--- config.mk ---
export PLATFORM = asap7
export DESIGN_NAME = l2_mesi_set_engine
export DESIGN_NICKNAME = d
export VERILOG_FILES = /design/src/rtl/l2_mesi_set_engine.sv
export SDC_FILE = /design/constraint.sdc
export NUM_CORES = 2
export LEC_CHECK = 0
export ABC_AREA = 1
export BUFFER_PORTS_ARGS = -buffer_cell BUFx2_ASAP7_75t_R
export CELL_PAD_IN_SITES_DETAIL_PLACEMENT = 0
export CELL_PAD_IN_SITES_GLOBAL_PLACEMENT = 1
export CORE_MARGIN = 1.5
export CORE_UTILIZATION = 45
export CORNER = TC
export CTS_BUF_LIST = BUFx16f_ASAP7_75t_R
export DETAILED_ROUTE_END_ITERATION = 16
export PLACE_DENSITY = 0.72
export REMOVE_ABC_BUFFERS = 1
export SYNTH_ARGS = -nofsm -noshare
export SYNTH_HDL_FRONTEND = slang
export SYNTH_SLANG_ARGS = --single-unit
--- constraint.sdc ---
# times in ps, capacitances in fF
create_clock -name clk -period 899 [get_ports clk]
set_clock_uncertainty 5 [all_clocks]
set_input_delay 134.85 -clock clk [delete_from_list [all_inputs] [get_ports clk]]
set_output_delay 134.85 -clock clk [all_outputs]
set_load 0.5 [all_outputs]
--- src/rtl/l2_mesi_set_engine.sv ---
// L2 tag/MESI/LRU set engine: one processor or snoop command per IDLE->LOOK->UPD transaction.
// Optional hit/miss statistics counters are built when L2_STATS_EN is defined.
module l2_mesi_set_engine #(
    parameter int unsigned ASSOC = 8,
    parameter int unsigned SETS  = 16,
    parameter int unsigned TAG_W = 12
) (
    input  logic                     clk,
    input  logic                     rst_n,
    input  logic                     req_valid,
    output logic                     req_ready,
    input  logic [3:0]               req_cmd,
    input  logic [$clog2(SETS)-1:0]  req_index,
    input  logic [TAG_W-1:0]         req_tag,
    input  logic [1:0]               bus_snp_res,
    output logic                     rsp_valid,
    output logic                     rsp_hit,
    output logic [$clog2(ASSOC)-1:0] rsp_way,
    output logic [2:0]               rsp_busop,
    output logic [1:0]               rsp_snoop,
    output logic                     rsp_wb,
    output logic [TAG_W-1:0]         rsp_wb_tag,
    output logic [31:0]              stat_hits,
    output logic [31:0]              stat_misses
);
    localparam int unsigned WAY_W = $clog2(ASSOC);
    localparam int unsigned IDX_W = $clog2(SETS);

    typedef enum logic [1:0] {ST_IDLE, ST_LOOK, ST_UPD, ST_CLEAR} fsm_t;
    typedef enum logic [1:0] {MESI_INV, MESI_SHRD, MESI_EXCL, MESI_MOD} mesi_t;
    typedef enum logic [3:0] {
        CMD_RD_L1D   = 4'd0,
        CMD_WR_L1D   = 4'd1,
        CMD_RD_L1I   = 4'd2,
        CMD_SNP_INV  = 4'd3,
        CMD_SNP_RD   = 4'd4,
        CMD_SNP_WR   = 4'd5,
        CMD_SNP_RWIM = 4'd6,
        CMD_CLR      = 4'd8,
        CMD_DISP     = 4'd9
    } cmd_t;
    typedef enum logic [2:0] {BUS_NONE, BUS_READ, BUS_WRITE, BUS_INVALIDATE, BUS_RWIM} busop_t;
    typedef enum logic [1:0] {SNP_NOHIT, SNP_HIT, SNP_HITM} snoop_t;

    fsm_t             state;
    logic [3:0]       cmd_q;
    logic [IDX_W-1:0] idx_q;
    logic [IDX_W-1:0] clr_idx;
    logic [TAG_W-1:0] tag_r;

    logic [TAG_W-1:0] line_tag [SETS][ASSOC];
    mesi_t            line_st  [SETS][ASSOC];
    logic [WAY_W-1:0] line_lru [SETS][ASSOC];

    logic             hit;
    logic             inv_found;
    logic [WAY_W-1:0] hit_way;
    logic [WAY_W-1:0] vic_way;
    logic [WAY_W-1:0] acc_way;
    logic [WAY_W-1:0] acc_rank;
    mesi_t            cur_st;
    mesi_t            vic_st;
    logic [TAG_W-1:0] vic_tag;
    mesi_t            nxt_st;
    logic             wr_st;
    logic             is_proc;
    logic             hit_c;
    busop_t           busop_c;
    snoop_t           snoop_c;
    logic             wb_c;
    logic [TAG_W-1:0] wb_tag_c;
    logic             clr_last;

    // Tag compare and victim choice: lowest INV way first, LRU rank 0 otherwise.
    always_comb begin
        hit       = 1'b0;
        hit_way   = '0;
        inv_found = 1'b0;
        vic_way   = '0;
        for (int unsigned w = 0; w < ASSOC; w++) begin
            if (!hit && line_st[idx_q][WAY_W'(w)] != MESI_INV &&
                line_tag[idx_q][WAY_W'(w)] == tag_r) begin
                hit     = 1'b1;
                hit_way = WAY_W'(w);
            end
            if (!inv_found && line_st[idx_q][WAY_W'(w)] == MESI_INV) begin
                inv_found = 1'b1;
                vic_way   = WAY_W'(w);
            end
        end
        if (!inv_found) begin
            for (int unsigned w = 0; w < ASSOC; w++) begin
                if (line_lru[idx_q][WAY_W'(w)] == '0)
                    vic_way = WAY_W'(w);
            end
        end
    end

    assign cur_st   = line_st[idx_q][hit_way];
    assign vic_st   = line_st[idx_q][vic_way];
    assign vic_tag  = line_tag[idx_q][vic_way];
    assign acc_rank = line_lru[idx_q][acc_way];
    assign clr_last = (clr_idx == IDX_W'(SETS - 1));

    always_comb begin
        acc_way  = hit_way;
        nxt_st   = cur_st;
        wr_st    = 1'b0;
        is_proc  = 1'b0;
        hit_c    = hit;
        busop_c  = BUS_NONE;
        snoop_c  = SNP_NOHIT;
        wb_c     = 1'b0;
        wb_tag_c = '0;
        case (cmd_q)
            CMD_RD_L1D, CMD_RD_L1I: begin
                is_proc = 1'b1;
                wr_st   = 1'b1;
                if (!hit) begin
                    acc_way  = vic_way;
                    nxt_st   = (bus_snp_res == SNP_HIT || bus_snp_res == SNP_HITM) ?
                               MESI_SHRD : MESI_EXCL;
                    busop_c  = BUS_READ;
                    wb_c     = (vic_st == MESI_MOD);
                    wb_tag_c = (vic_st == MESI_MOD) ? vic_tag : '0;
                end
            end
            CMD_WR_L1D: begin
                is_proc = 1'b1;
                wr_st   = 1'b1;
                nxt_st  = MESI_MOD;
                if (hit) begin
                    busop_c = (cur_st == MESI_SHRD) ? BUS_INVALIDATE : BUS_NONE;
                end else begin
                    acc_way  = vic_way;
                    busop_c  = BUS_RWIM;
                    wb_c     = (vic_st == MESI_MOD);
                    wb_tag_c = (vic_st == MESI_MOD) ? vic_tag : '0;
                end
            end
            CMD_SNP_RD, CMD_SNP_RWIM: begin
                if (hit) begin
                    wr_st    = 1'b1;
                    nxt_st   = (cmd_q == CMD_SNP_RD) ? MESI_SHRD : MESI_INV;
                    snoop_c  = (cur_st == MESI_MOD) ? SNP_HITM : SNP_HIT;
                    wb_c     = (cur_st == MESI_MOD);
                    wb_tag_c = (cur_st == MESI_MOD) ? tag_r : '0;
                end
            end
            CMD_SNP_INV: begin
                if (hit) begin
                    wr_st   = 1'b1;
                    nxt_st  = (cur_st == MESI_SHRD) ? MESI_INV : cur_st;
                    snoop_c = SNP_HIT;
                end
            end
            CMD_SNP_WR: begin
            end
            default: hit_c = 1'b0;
        endcase
    end

    always_ff @(posedge clk or negedge rst_n) begin
        if (!rst_n) begin
            state      <= ST_IDLE;
            cmd_q      <= '0;
            idx_q      <= '0;
            clr_idx    <= '0;
            tag_r      <= '0;
            req_ready  <= 1'b1;
            rsp_valid  <= 1'b0;
            rsp_hit    <= 1'b0;
            rsp_way    <= '0;
            rsp_busop  <= '0;
            rsp_snoop  <= '0;
            rsp_wb     <= 1'b0;
            rsp_wb_tag <= '0;
            for (int unsigned s = 0; s < SETS; s++) begin
                for (int unsigned w = 0; w < ASSOC; w++) begin
                    line_tag[IDX_W'(s)][WAY_W'(w)] <= '0;
                    line_st[IDX_W'(s)][WAY_W'(w)]  <= MESI_INV;
                    line_lru[IDX_W'(s)][WAY_W'(w)] <= WAY_W'(w);
                end
            end
        end else begin
            rsp_valid <= 1'b0;
            case (state)
                ST_IDLE: begin
                    if (req_valid) begin
                        cmd_q     <= req_cmd;
                        idx_q     <= req_index;
                        tag_r     <= req_tag;
                        req_ready <= 1'b0;
                        clr_idx   <= '0;
                        state     <= (req_cmd == CMD_CLR) ? ST_CLEAR : ST_LOOK;
                    end
                end
                // Array update is committed on the edge into UPD so the response and
                // the new set contents become visible together.
                ST_LOOK: begin
                    state      <= ST_UPD;
                    rsp_valid  <= 1'b1;
                    rsp_hit    <= hit_c;
                    rsp_way    <= acc_way;
                    rsp_busop  <= busop_c;
                    rsp_snoop  <= snoop_c;
                    rsp_wb     <= wb_c;
                    rsp_wb_tag <= wb_tag_c;
                    if (wr_st)
                        line_st[idx_q][acc_way] <= nxt_st;
                    if (is_proc && !hit)
                        line_tag[idx_q][acc_way] <= tag_r;
                    if (is_proc) begin
                        for (int unsigned w = 0; w < ASSOC; w++) begin
                            if (WAY_W'(w) == acc_way)
                                line_lru[idx_q][WAY_W'(w)] <= WAY_W'(ASSOC - 1);
                            else if (line_lru[idx_q][WAY_W'(w)] > acc_rank)
                                line_lru[idx_q][WAY_W'(w)] <= line_lru[idx_q][WAY_W'(w)] - 1'b1;
                        end
                    end
                end
                ST_UPD: begin
                    state     <= ST_IDLE;
                    req_ready <= 1'b1;
                end
                ST_CLEAR: begin
                    for (int unsigned w = 0; w < ASSOC; w++) begin
                        line_st[clr_idx][WAY_W'(w)]  <= MESI_INV;
                        line_lru[clr_idx][WAY_W'(w)] <= WAY_W'(w);
                    end
                    clr_idx <= clr_idx + 1'b1;
                    if (clr_last) begin
                        state      <= ST_UPD;
                        rsp_valid  <= 1'b1;
                        rsp_hit    <= 1'b0;
                        rsp_way    <= '0;
                        rsp_busop  <= BUS_NONE;
                        rsp_snoop  <= SNP_NOHIT;
                        rsp_wb     <= 1'b0;
                        rsp_wb_tag <= '0;
                    end
                end
                default: begin
                    state     <= ST_IDLE;
                    req_ready <= 1'b1;
                end
            endcase
        end
    end

`ifdef L2_STATS_EN
    logic [31:0] hits_q;
    logic [31:0] misses_q;

    always_ff @(posedge clk or negedge rst_n) begin
        if (!rst_n) begin
            hits_q   <= '0;
            misses_q <= '0;
        end else if (state == ST_CLEAR && clr_last) begin
            hits_q   <= '0;
            misses_q <= '0;
        end else if (state == ST_LOOK && is_proc) begin
            if (hit) begin
                if (hits_q != '1)
                    hits_q <= hits_q + 1'b1;
            end else begin
                if (misses_q != '1)
                    misses_q <= misses_q + 1'b1;
            end
        end
    end

    assign stat_hits   = hits_q;
    assign stat_misses = misses_q;
`else
    assign stat_hits   = '0;
    assign stat_misses = '0;
`endif

endmodule
--- asap7_excerpts/config.mk ---
# Some lines of asap7/config.mk
# The design's config.mk overrides what is set with ?=.
export DONT_USE_CELLS          = *x1p*_ASAP7* *xp*_ASAP7*
export DONT_USE_CELLS          += SDF* ICG*
export IO_PLACER_H             ?= M4
export IO_PLACER_V             ?= M5
export PLACE_DENSITY ?= 0.60
export MIN_ROUTING_LAYER       ?= M2
export MIN_CLK_ROUTING_LAYER   ?= M4
export MAX_ROUTING_LAYER       ?= M7
--- asap7_excerpts/tech.lef ---
# Some lines of asap7/lef/asap7_tech_1x_201209.lef
LAYER M2
  TYPE ROUTING ;
  DIRECTION HORIZONTAL ;
  WIDTH 0.018 ;
  PITCH 0.045 0.036 ;
END M2
LAYER M3
  TYPE ROUTING ;
  DIRECTION VERTICAL ;
  PITCH 0.036 ;
  WIDTH 0.018 ;
END M3
LAYER M4
  TYPE ROUTING ;
  DIRECTION HORIZONTAL ;
  PITCH 0.048 ;
  WIDTH 0.024 ;
END M4
LAYER M5
  TYPE ROUTING ;
  DIRECTION VERTICAL ;
  PITCH 0.048 ;
  WIDTH 0.024 ;
END M5
LAYER M6
  TYPE ROUTING ;
  DIRECTION HORIZONTAL ;
  PITCH 0.064 ;
  WIDTH 0.032 ;
END M6
LAYER M7
  TYPE ROUTING ;
  DIRECTION VERTICAL ;
  PITCH 0.064 ;
  WIDTH 0.032 ;
  TYPE ROUTING ;
  DIRECTION VERTICAL ;
END M7
# Some lines of asap7/lef/asap7sc7p5t_28_R_1x_220121a.lef
SITE asap7sc7p5t
  CLASS CORE ;
  SIZE 0.054 BY 0.270 ;
END asap7sc7p5t
--- asap7_excerpts/setRC.tcl ---
# Some lines of asap7/setRC.tcl
# kohm/um and fF/um, for estimates until the routed wires are extracted.
set_layer_rc -layer M2 -resistance 4.62311E-02 -capacitance 1.84542E-01
set_layer_rc -layer M3 -resistance 3.63251E-02 -capacitance 1.53955E-01
set_layer_rc -layer M4 -resistance 2.03083E-02 -capacitance 1.89434E-01
set_layer_rc -layer M5 -resistance 1.93005E-02 -capacitance 1.71593E-01
set_layer_rc -layer M6 -resistance 1.18619E-02 -capacitance 1.76146E-01
set_layer_rc -layer M7 -resistance 1.25311E-02 -capacitance 1.47030E-01
set_wire_rc -signal -resistance 3.23151E-02 -capacitance 1.73323E-01
set_wire_rc -clock -resistance 5.13971E-02 -capacitance 1.44549E-01
--- asap7_excerpts/cells.lib ---
/* An excerpt, not the whole library; the values are those that the flow read. Cells: for some kinds
   of gate, the type with the most total area after synthesis. Some cells of the worst setup path
   after layout are included. Some of that path's arcs have their delay table, with only the index
   points near the path's slews and loads. Of an arc's conditions, only those that set its delay on
   the path are kept. All files have the units and conditions of the first. Other cells, attributes
   and tables are omitted. */
/* asap7/lib/NLDM/asap7sc7p5t_AO_RVT_TT_nldm_211120.lib.gz */
library (asap7sc7p5t_AO_RVT_TT_nldm_211120) {
  delay_model : table_lookup;
  capacitive_load_unit (1,ff);
  leakage_power_unit : "1pW";
  time_unit : "1ps";
  voltage_unit : "1V";
  input_threshold_pct_fall : 50;
  input_threshold_pct_rise : 50;
  nom_temperature : 25;
  nom_voltage : 0.7;
  output_threshold_pct_fall : 50;
  output_threshold_pct_rise : 50;
  slew_lower_threshold_pct_fall : 10;
  slew_lower_threshold_pct_rise : 10;
  slew_upper_threshold_pct_fall : 90;
  slew_upper_threshold_pct_rise : 90;
  operating_conditions (PVT_0P7V_25C) {
    process : 1;
    temperature : 25;
    voltage : 0.7;
  }
  lu_table_template (delay_template_7x7_x1) {
    variable_1 : input_net_transition;
    variable_2 : total_output_net_capacitance;
  }
  cell (AOI21x1_ASAP7_75t_R) {
    area : 0.11664;
    pin (Y) {
      direction : output;
      function : "(!A1 * !B) + (!A2 * !B)";
      max_capacitance : 23.04;
      timing () {
        related_pin : "A2";
        timing_sense : negative_unate;
        timing_type : combinational;
        cell_fall (delay_template_7x7_x1) {
          index_1 ("10, 20, 40, 80");
          index_2 ("0.72, 1.44, 2.88");
          values ( \
            "9.02455, 11.1392, 15.2868", \
            "10.9649, 13.3614, 17.7008", \
            "13.8808, 16.7794, 21.8327", \
            "17.7701, 21.5903, 27.9274" \
          );
        }
      }
    }
    pin (A1) {
      direction : input;
      capacitance : 1.11252;
    }
    pin (A2) {
      direction : input;
      capacitance : 0.963289;
    }
    pin (B) {
      direction : input;
      capacitance : 1.13437;
    }
  }
}
/* asap7/lib/NLDM/asap7sc7p5t_INVBUF_RVT_TT_nldm_220122.lib.gz */
library (asap7sc7p5t_INVBUF_RVT_TT_nldm_211120) {
  lu_table_template (delay_template_7x7_x1) {
    variable_1 : input_net_transition;
    variable_2 : total_output_net_capacitance;
  }
  cell (BUFx24_ASAP7_75t_R) {
    area : 0.4374;
    pin (Y) {
      direction : output;
      function : "A";
      max_capacitance : 1474.56;
      timing () {
        related_pin : "A";
        timing_sense : positive_unate;
        timing_type : combinational;
        cell_fall (delay_template_7x7_x1) {
          index_1 ("10, 20");
          index_2 ("23.04, 46.08, 92.16");
          values ( \
            "29.5122, 34.6494, 43.577", \
            "33.0749, 38.2496, 47.2274" \
          );
        }
      }
    }
    pin (A) {
      direction : input;
      capacitance : 2.35026;
    }
  }
  cell (INVx3_ASAP7_75t_R) {
    area : 0.0729;
    pin (Y) {
      direction : output;
      function : "!A";
      max_capacitance : 92.16;
      timing () {
        related_pin : "A";
        timing_sense : negative_unate;
        timing_type : combinational;
        cell_fall (delay_template_7x7_x1) {
          index_1 ("40, 80");
          index_2 ("2.88, 5.76, 11.52");
          values ( \
            "14.5221, 19.9901, 28.1584", \
            "19.1248, 26.7309, 38.0251" \
          );
        }
      }
    }
    pin (A) {
      direction : input;
      capacitance : 1.76686;
    }
  }
}
/* asap7/lib/NLDM/asap7sc7p5t_OA_RVT_TT_nldm_211120.lib.gz */
library (asap7sc7p5t_OA_RVT_TT_nldm_211120) {
  lu_table_template (delay_template_7x7_x1) {
    variable_1 : input_net_transition;
    variable_2 : total_output_net_capacitance;
  }
  cell (OAI21x1_ASAP7_75t_R) {
    area : 0.11664;
    leakage_power () {
      value : 140.085;
    }
    pin (Y) {
      direction : output;
      function : "(!A1 * !A2) + (!B)";
      max_capacitance : 46.08;
      timing () {
        related_pin : "B";
        timing_sense : negative_unate;
        timing_type : combinational;
        when : "(!A1 * A2)";
        cell_rise (delay_template_7x7_x1) {
          index_1 ("10, 20, 40");
          index_2 ("0.72, 1.44");
          values ( \
            "7.60253, 9.22537", \
            "10.0604, 12.2765", \
            "13.3827, 16.5399" \
          );
        }
      }
    }
    pin (A1) {
      direction : input;
      capacitance : 1.1124;
    }
    pin (A2) {
      direction : input;
      capacitance : 0.952497;
    }
    pin (B) {
      direction : input;
      capacitance : 1.25069;
    }
  }
}
/* asap7/lib/NLDM/asap7sc7p5t_SEQ_RVT_TT_nldm_220123.lib */
library (asap7sc7p5t_SEQ_RVT_TT_nldm_220123) {
  cell (DFFASRHQNx1_ASAP7_75t_R) {
    area : 0.37908;
    leakage_power () {
      value : 288.555;
    }
    pin (QN) {
      direction : output;
      function : "IQN";
      max_capacitance : 46.08;
    }
    pin (CLK) {
      direction : input;
      capacitance : 0.462899;
    }
    pin (D) {
      direction : input;
      capacitance : 0.561679;
    }
    pin (RESETN) {
      direction : input;
      capacitance : 0.73979;
    }
    pin (SETN) {
      direction : input;
      capacitance : 1.07945;
    }
    ff (IQN,IQNN) {
      clear : "!SETN";
      clocked_on : "CLK";
      next_state : "!D";
      preset : "!RESETN";
    }
  }
}
/* asap7/lib/NLDM/asap7sc7p5t_SIMPLE_RVT_TT_nldm_211120.lib.gz */
library (asap7sc7p5t_SIMPLE_RVT_TT_nldm_211120) {
  lu_table_template (delay_template_7x7_x1) {
    variable_1 : input_net_transition;
    variable_2 : total_output_net_capacitance;
  }
  cell (NAND2x1_ASAP7_75t_R) {
    area : 0.08748;
    pin (Y) {
      direction : output;
      function : "(!A) + (!B)";
      max_capacitance : 46.08;
      timing () {
        related_pin : "B";
        timing_sense : negative_unate;
        timing_type : combinational;
        cell_rise (delay_template_7x7_x1) {
          index_1 ("10, 20, 40");
          index_2 ("0.72, 1.44, 2.88");
          values ( \
            "10.162, 13.1686, 19.0423", \
            "13.3084, 16.7799, 22.6515", \
            "17.7759, 22.5123, 29.8862" \
          );
        }
      }
    }
    pin (A) {
      direction : input;
      capacitance : 0.990183;
    }
    pin (B) {
      direction : input;
      capacitance : 0.990331;
    }
  }
  cell (NOR2x1_ASAP7_75t_R) {
    area : 0.08748;
    leakage_power () {
      value : 82.0628;
    }
    pin (Y) {
      direction : output;
      function : "(!A * !B)";
      max_capacitance : 46.08;
    }
    pin (A) {
      direction : input;
      capacitance : 1.00136;
    }
    pin (B) {
      direction : input;
      capacitance : 1.01718;
    }
  }
  cell (NOR2x2_ASAP7_75t_R) {
    area : 0.1458;
    pin (Y) {
      direction : output;
      function : "(!A * !B)";
      max_capacitance : 92.16;
      timing () {
        related_pin : "A";
        timing_sense : negative_unate;
        timing_type : combinational;
        cell_rise (delay_template_7x7_x1) {
          index_1 ("20, 40");
          index_2 ("5.76, 11.52");
          values ( \
            "22.3175, 33.6461", \
            "27.1956, 38.9716" \
          );
        }
      }
    }
    pin (A) {
      direction : input;
      capacitance : 1.93079;
    }
    pin (B) {
      direction : input;
      capacitance : 2.05083;
    }
  }
}
Cells and area after synthesis, for the excerpt's cell types:

Cells by type
* DFFASRHQNx1: count 2226, total area 843.832 µm²
* NOR2x1: count 2143, total area 187.470 µm²
* OAI21x1: count 1561, total area 182.075 µm²
* NAND2x1: count 1740, total area 152.215 µm²
* AOI21x1: count 344, total area 40.124 µm²
* NOR2x2: count 19, total area 2.770 µm²
* INVx3: count 5, total area 0.364 µm²
* types not in the excerpt (39): count 8326, total area 726.711 µm²
* total: count 16364, total area 2135.562 µm²

Worst setup path after layout, arc by arc:

With extracted wires. A load is pins plus wire; the timer also models wire resistance, so a delay can differ from the table's value at that load.

* kind: flip-flop to flip-flop
* launch clock arrival: 126.7 ps

Arcs
* DFFASRHQNx1: arc CLK to QN, transitions rise to rise, wire delay to the input 0.0 ps, slew at the input 15.9 ps, load 4.43 fF, arc delay 76.2 ps
* INVx3: arc A to Y, transitions rise to fall, wire delay to the input 0.3 ps, slew at the input 54.1 ps, load 4.08 fF, arc delay 18.6 ps
* BUFx3: arc A to Y, transitions fall to fall, wire delay to the input 0.2 ps, slew at the input 22.1 ps, load 3.76 fF, arc delay 25.7 ps
* BUFx24: arc A to Y, transitions fall to fall, wire delay to the input 0.8 ps, slew at the input 14.2 ps, load 68.05 fF, arc delay 28.2 ps
* NAND2x2: arc A to Y, transitions fall to rise, wire delay to the input 79.1 ps, slew at the input 250.0 ps, load 1.04 fF, arc delay 47.1 ps
* AOI21x1: arc A2 to Y, transitions rise to fall, wire delay to the input 0.1 ps, slew at the input 46.5 ps, load 1.71 fF, arc delay 18.5 ps
* INVx1: arc A to Y, transitions fall to rise, wire delay to the input 0.2 ps, slew at the input 38.3 ps, load 1.03 fF, arc delay 17.5 ps
* AOI21x1: arc A2 to Y, transitions rise to fall, wire delay to the input 0.1 ps, slew at the input 19.4 ps, load 1.25 fF, arc delay 12.6 ps
* NOR2x1: arc B to Y, transitions fall to rise, wire delay to the input 0.1 ps, slew at the input 19.4 ps, load 1.04 fF, arc delay 13.7 ps
* NAND2x1: arc B to Y, transitions rise to fall, wire delay to the input 0.1 ps, slew at the input 16.2 ps, load 3.08 fF, arc delay 16.8 ps
* NOR2x2: arc A to Y, transitions fall to rise, wire delay to the input 0.5 ps, slew at the input 24.0 ps, load 6.39 fF, arc delay 23.5 ps
* AOI21x1: arc B to Y, transitions rise to fall, wire delay to the input 3.0 ps, slew at the input 36.1 ps, load 1.48 fF, arc delay 16.9 ps
* [11 not listed]
* NAND2x1: arc B to Y, transitions fall to rise, wire delay to the input 1.1 ps, slew at the input 12.6 ps, load 1.03 fF, arc delay 12.3 ps
* AOI21x1: arc A2 to Y, transitions rise to fall, wire delay to the input 0.1 ps, slew at the input 20.5 ps, load 1.15 fF, arc delay 12.4 ps
* OAI21x1: arc A1 to Y, transitions fall to rise, wire delay to the input 0.1 ps, slew at the input 15.7 ps, load 3.59 fF, arc delay 24.9 ps
* BUFx6f: arc A to Y, transitions rise to rise, wire delay to the input 0.3 ps, slew at the input 39.1 ps, load 8.41 fF, arc delay 28.3 ps
* AOI21x1: arc A1 to Y, transitions rise to fall, wire delay to the input 1.1 ps, slew at the input 18.8 ps, load 1.12 fF, arc delay 13.3 ps
* NOR2x1: arc A to Y, transitions fall to rise, wire delay to the input 0.1 ps, slew at the input 17.1 ps, load 1.40 fF, arc delay 15.7 ps
* OAI21x1: arc A1 to Y, transitions rise to fall, wire delay to the input 0.1 ps, slew at the input 21.2 ps, load 3.81 fF, arc delay 20.0 ps
* OAI21x1: arc A1 to Y, transitions fall to rise, wire delay to the input 1.2 ps, slew at the input 30.5 ps, load 1.25 fF, arc delay 19.9 ps
* BUFx6f: arc A to Y, transitions rise to rise, wire delay to the input 0.1 ps, slew at the input 24.2 ps, load 7.55 fF, arc delay 24.1 ps
* BUFx4: arc A to Y, transitions rise to rise, wire delay to the input 1.3 ps, slew at the input 16.6 ps, load 7.90 fF, arc delay 33.3 ps
* OAI21x1: arc A2 to Y, transitions rise to fall, wire delay to the input 1.6 ps, slew at the input 26.0 ps, load 1.35 fF, arc delay 14.2 ps
* OAI21x1: arc B to Y, transitions fall to rise, wire delay to the input 0.1 ps, slew at the input 19.7 ps, load 0.69 fF, arc delay 9.9 ps

* arrival time: 1026.6 ps
* data required time: 987.8 ps
* slack: -38.8 ps

==> impl_metrics.toml <==
[grt]
first_global_vias = 138000
grt-ovfl-total = 0
grt_usage_pct = 16.2
grt_max_degree = 174
grt_pass1_wl_um = 99500

[sta]
slew_viol_final = 126
min_period_ps = 938
fin_crit_sh_pct = 104
hold_violations = 0
final.setup.tns_ps = -19924
worst_slack_ps = -38.8
finalSetupViolCount = 1274
slew_headroom_pct = -31.7
fmax_mhz = 1070
grt_setup_unrepaired = "true"
tightest_slew_ps = 422

[clock_network]
clkSinkCount = 2226
clkSlewWorstSetupHoldPaths_ps = 17
root_buffer = "BUFx16f"
worstSkewPairLatency_ps = 130
ctsHtreeMaxLevel = 4
cts_buffers = 143
cts_tree = "done"
cts_buffer_depth = 4

[place]
gp_congestion = 0.625
io_buffers = 48
dp_hpwl_um = 51000

[hold_path]
whs_path_depth = 2
hold_path.class = "primary input to register"
min_to = "tag_r[4]"
min-delay-start = "req_tag[4]"

[layout]
diodes = 0
drive_gt1_share_pct = 16.7
area_growth_pct = 11.3
final_nets = 18900

[run]
drv_cap = 0

[synthesis]
synth.top_cell.area_share_pct = 39.5
synth-seq-area-share_pct = 39.5
synth_area_mm2 = 0.00214
async_flop_share_pct = 100
syn_area_per_cell_um2 = 0.131
synth.top_cells.by_area = "DFFASRHQNx1 (40%), NOR2x1 (8.8%), OAI21x1 (8.5%), AO21x1 (7.5%), NAND2x1 (7.1%)"
synth_flop_cell = "DFFASRHQNx1"
yosysUniqueCellTypes = 46
synth_seq_cells = 2226
ys_warn_count = 1
yosysTopAreaCell = "DFFASRHQNx1"
synthCells = 16400

[critical_path]
crit_path_start_kind = "register"
reg2reg_setup_slack_ps = -39
endpoint_kind = "register"
cp.arrival_ps = 1027
r2r-start = "idx_q[0]"
rr_endpoint = "line_lru[289]"
crit_fanout = 42
r2r_cells = 34
slowest_delay_ps = 76
cpMostUsedCell = "AOI21x1"
critPathRequiredTime_ps = 988
path_class = "register to register"
slowest_stage = "DFFASRHQNx1"

[die]
core_area_mm2 = 0.00472
die_y_um = 71.9
initial_core_util_pct = 45.2
num_rows = 254
die_w_um = 71.9
die_area_mm2 = 0.00517
pin_count = 113

[power_and_ir_drop]
p_leak_nw = 1900
combPwrFrac_pct = 70.6
internal_power_w = 0.00777
power_density_mw_per_mm2 = 7440
seq_power_share_pct = 16.2
switching_share_pct = 56.1
power_w = 0.0177
p_sw_w = 0.00992
pwr-share-clk_pct = 13.2
vdd_ir_drop_max_v = 0.00832

[route]
antenna_left = 0
wirelength_um = 73100
via_count = 170000
dr.pass1.iters = 6
wl_per_cell_um = 3.70
drc = 0
first_iter_violations = 3887
post_drt_via_cell_ratio = 8.60

[run_status]
outcome = "finished, violations left"
violations = "slew limit, setup timing"
==> state kept, by name, summed over array words and instances, names as in the netlist <==
name / flops
tag_r: 12
rsp_snoop: 2
rsp_valid: 1
rsp_way: 3
line_lru: 384
rsp_wb: 1
rsp_busop: 3
cmd_q: 4
rsp_wb_tag: 12
req_ready: 1
idx_q: 4
rsp_hit: 1
line_st: 256
clr_idx: 4
line_tag: 1536
state: 2
==> logic make-up (layout without fill, tap and decap cells) <==
logic type,Yosys count,count (layout),share of synthesized area [%]
flops,2226,2226,39.5
compound gates,5577,5577,28.3
buf+inv,3194,3527,8.79
xor+xnor,46,46,0.345
other cells,2,2290,0.00410
simple gates,5319,5319,23.0
==> synthesized netlist by cell type, types with 2 or more instances <==
master,n
OAI21x1,1561
OA211x2,174
XOR2x2,44
AO22x1,76
AOI221x1,19
NOR2x2,19
INVx3,5
NAND3x1,230
AND3x1,249
OR3x1,572
AO221x1,38
NAND3x2,3
OAI22x1,161
INVx1,1827
OR4x1,15
AO21x1,1821
DFFASRHQNx1,2226
INVx2,10
OR5x1,17
OA21x2,945
OA22x2,21
NOR3x1,74
NOR2x1,2143
BUFx3,199
BUFx6f,31
BUFx12f,3
AND5x1,9
AOI22x1,379
BUFx4f,60
OR2x2,7
AND2x2,217
AOI211x1,21
AOI21x1,344
NAND2x2,12
AND4x1,9
NAND2x1,1740
XNOR2x2,2
BUFx2,1058
AO32x1,16
==> layout by cell type (no fill, tap or decap), types with 44 or more instances in the layout <==
| cell | instances |
|---|---|
| OA21x2 | 945 |
| AND2x2 | 217 |
| AO22x1 | 75 |
| DFFASRHQNx1 | 2226 |
| AOI22x1 | 379 |
| OA211x2 | 174 |
| OAI21x1 | 1561 |
| BUFx6f | 537 |
| NAND2x1 | 1727 |
| NAND3x1 | 230 |
| OAI22x1 | 161 |
| INVx2 | 53 |
| TIELOx1 | 64 |
| INVx1 | 1836 |
| AO21x1 | 1820 |
| TIEHIx1 | 2226 |
| NOR2x1 | 2123 |
| BUFx10 | 46 |
| XOR2x2 | 44 |
| AND3x1 | 249 |
| NOR3x1 | 73 |
| OR3x1 | 572 |
| AOI21x1 | 344 |
| BUFx16f | 149 |
| BUFx3 | 763 |
| BUFx2 | 58 |
==> per-layer routing <==
metal | track usage (%) | vias up | routed length, µm
M7 | 0 | - | 0
M6 | 0 | 2 | 10
M5 | 2.42 | 14 | 1740
M4 | 5.25 | 979 | 10700
M3 | 33.7 | 13900 | 35900
M2 | 37.9 | 98400 | 24700
M1 | - | 56600 | -
==> through the flow <==
stage / util [%] / std cells / hold WS [ps] / setup slack [ps] / instance area (µm²)
after global routing: 50.4 / 19700 / 14.8 / -53.6 / 2380
after CTS: 50.1 / 19700 / 0.891 / 0.679 / 2370
final: 50.4 / 19700 / 27.8 / -38.8 / 2380
after global placement: 48.9 / 19400 / 53.0 / -2.87 / 2310
after floorplan: - / 17300 / 49.8 / -2613 / 2130
after detailed placement: 48.9 / 19400 / 52.1 / -3.18 / 2310
==> power by group through the flow <==
stage                     Combinational (W)  Sequential, W  Clock (W)
after floorplan                     0.00807        0.00311          0
after global placement               0.0121        0.00290          0
after detailed placement             0.0121        0.00290          0
after CTS                            0.0121        0.00286    0.00234
after global routing                 0.0128        0.00288    0.00243
final                                0.0125        0.00286    0.00234
==> worst max-delay path: cells and delay by family, from the launching register on <==
family,cells,cell delay [ps]
AND/OR/NAND/NOR,12,260
AO/OA/AOI/OAI,12,211
buffers and inverters,10,250
flip-flops,1,76
==> what timing repair did <==
| action | CTS | global route |
|---|---|---|
| gates resized for setup | 5 | 102 |
| hold endpoints to repair | 14 | 0 |
| setup endpoints to repair | 339 | 1843 |
| setup buffers | 1 | 43 |
| gates cloned | 0 | 8 |
| pin swaps | 0 | 23 |
| hold buffers | 10 | 0 |
==> worst max path at each step <==
| stage | startpoint | endpoint | slack (ps) |
|---|---|---|---|
| 2_1_floorplan | state[1] | rsp_busop[2] | -2613 |
| 3_3_place_gp | idx_q[0] | line_lru[236] | -3 |
| 3_5_place_dp | idx_q[0] | line_lru[332] | -3 |
| 4_1_cts | idx_q[0] | line_st[116] | 0.7 |
| 5_1_grt | idx_q[0] | line_lru[289] | -54 |
| 6_report | idx_q[0] | line_lru[289] | -39 |
==> cell type report <==
cell class / instances / area (µm²)
Clock buffer: 149 / 47.8
Clock inverter: 94 / 7.65
Fill cell: 25700 / 2340
Inverter: 1843 / 81.4
Multi-Input combinational cell: 10900 / 1110
Sequential cell: 2226 / 844
Tap cell: 764 / 22.3
Tie cell: 2290 / 100
Timing Repair Buffer: 1441 / 168
Power figures use the tool's default switching activity.
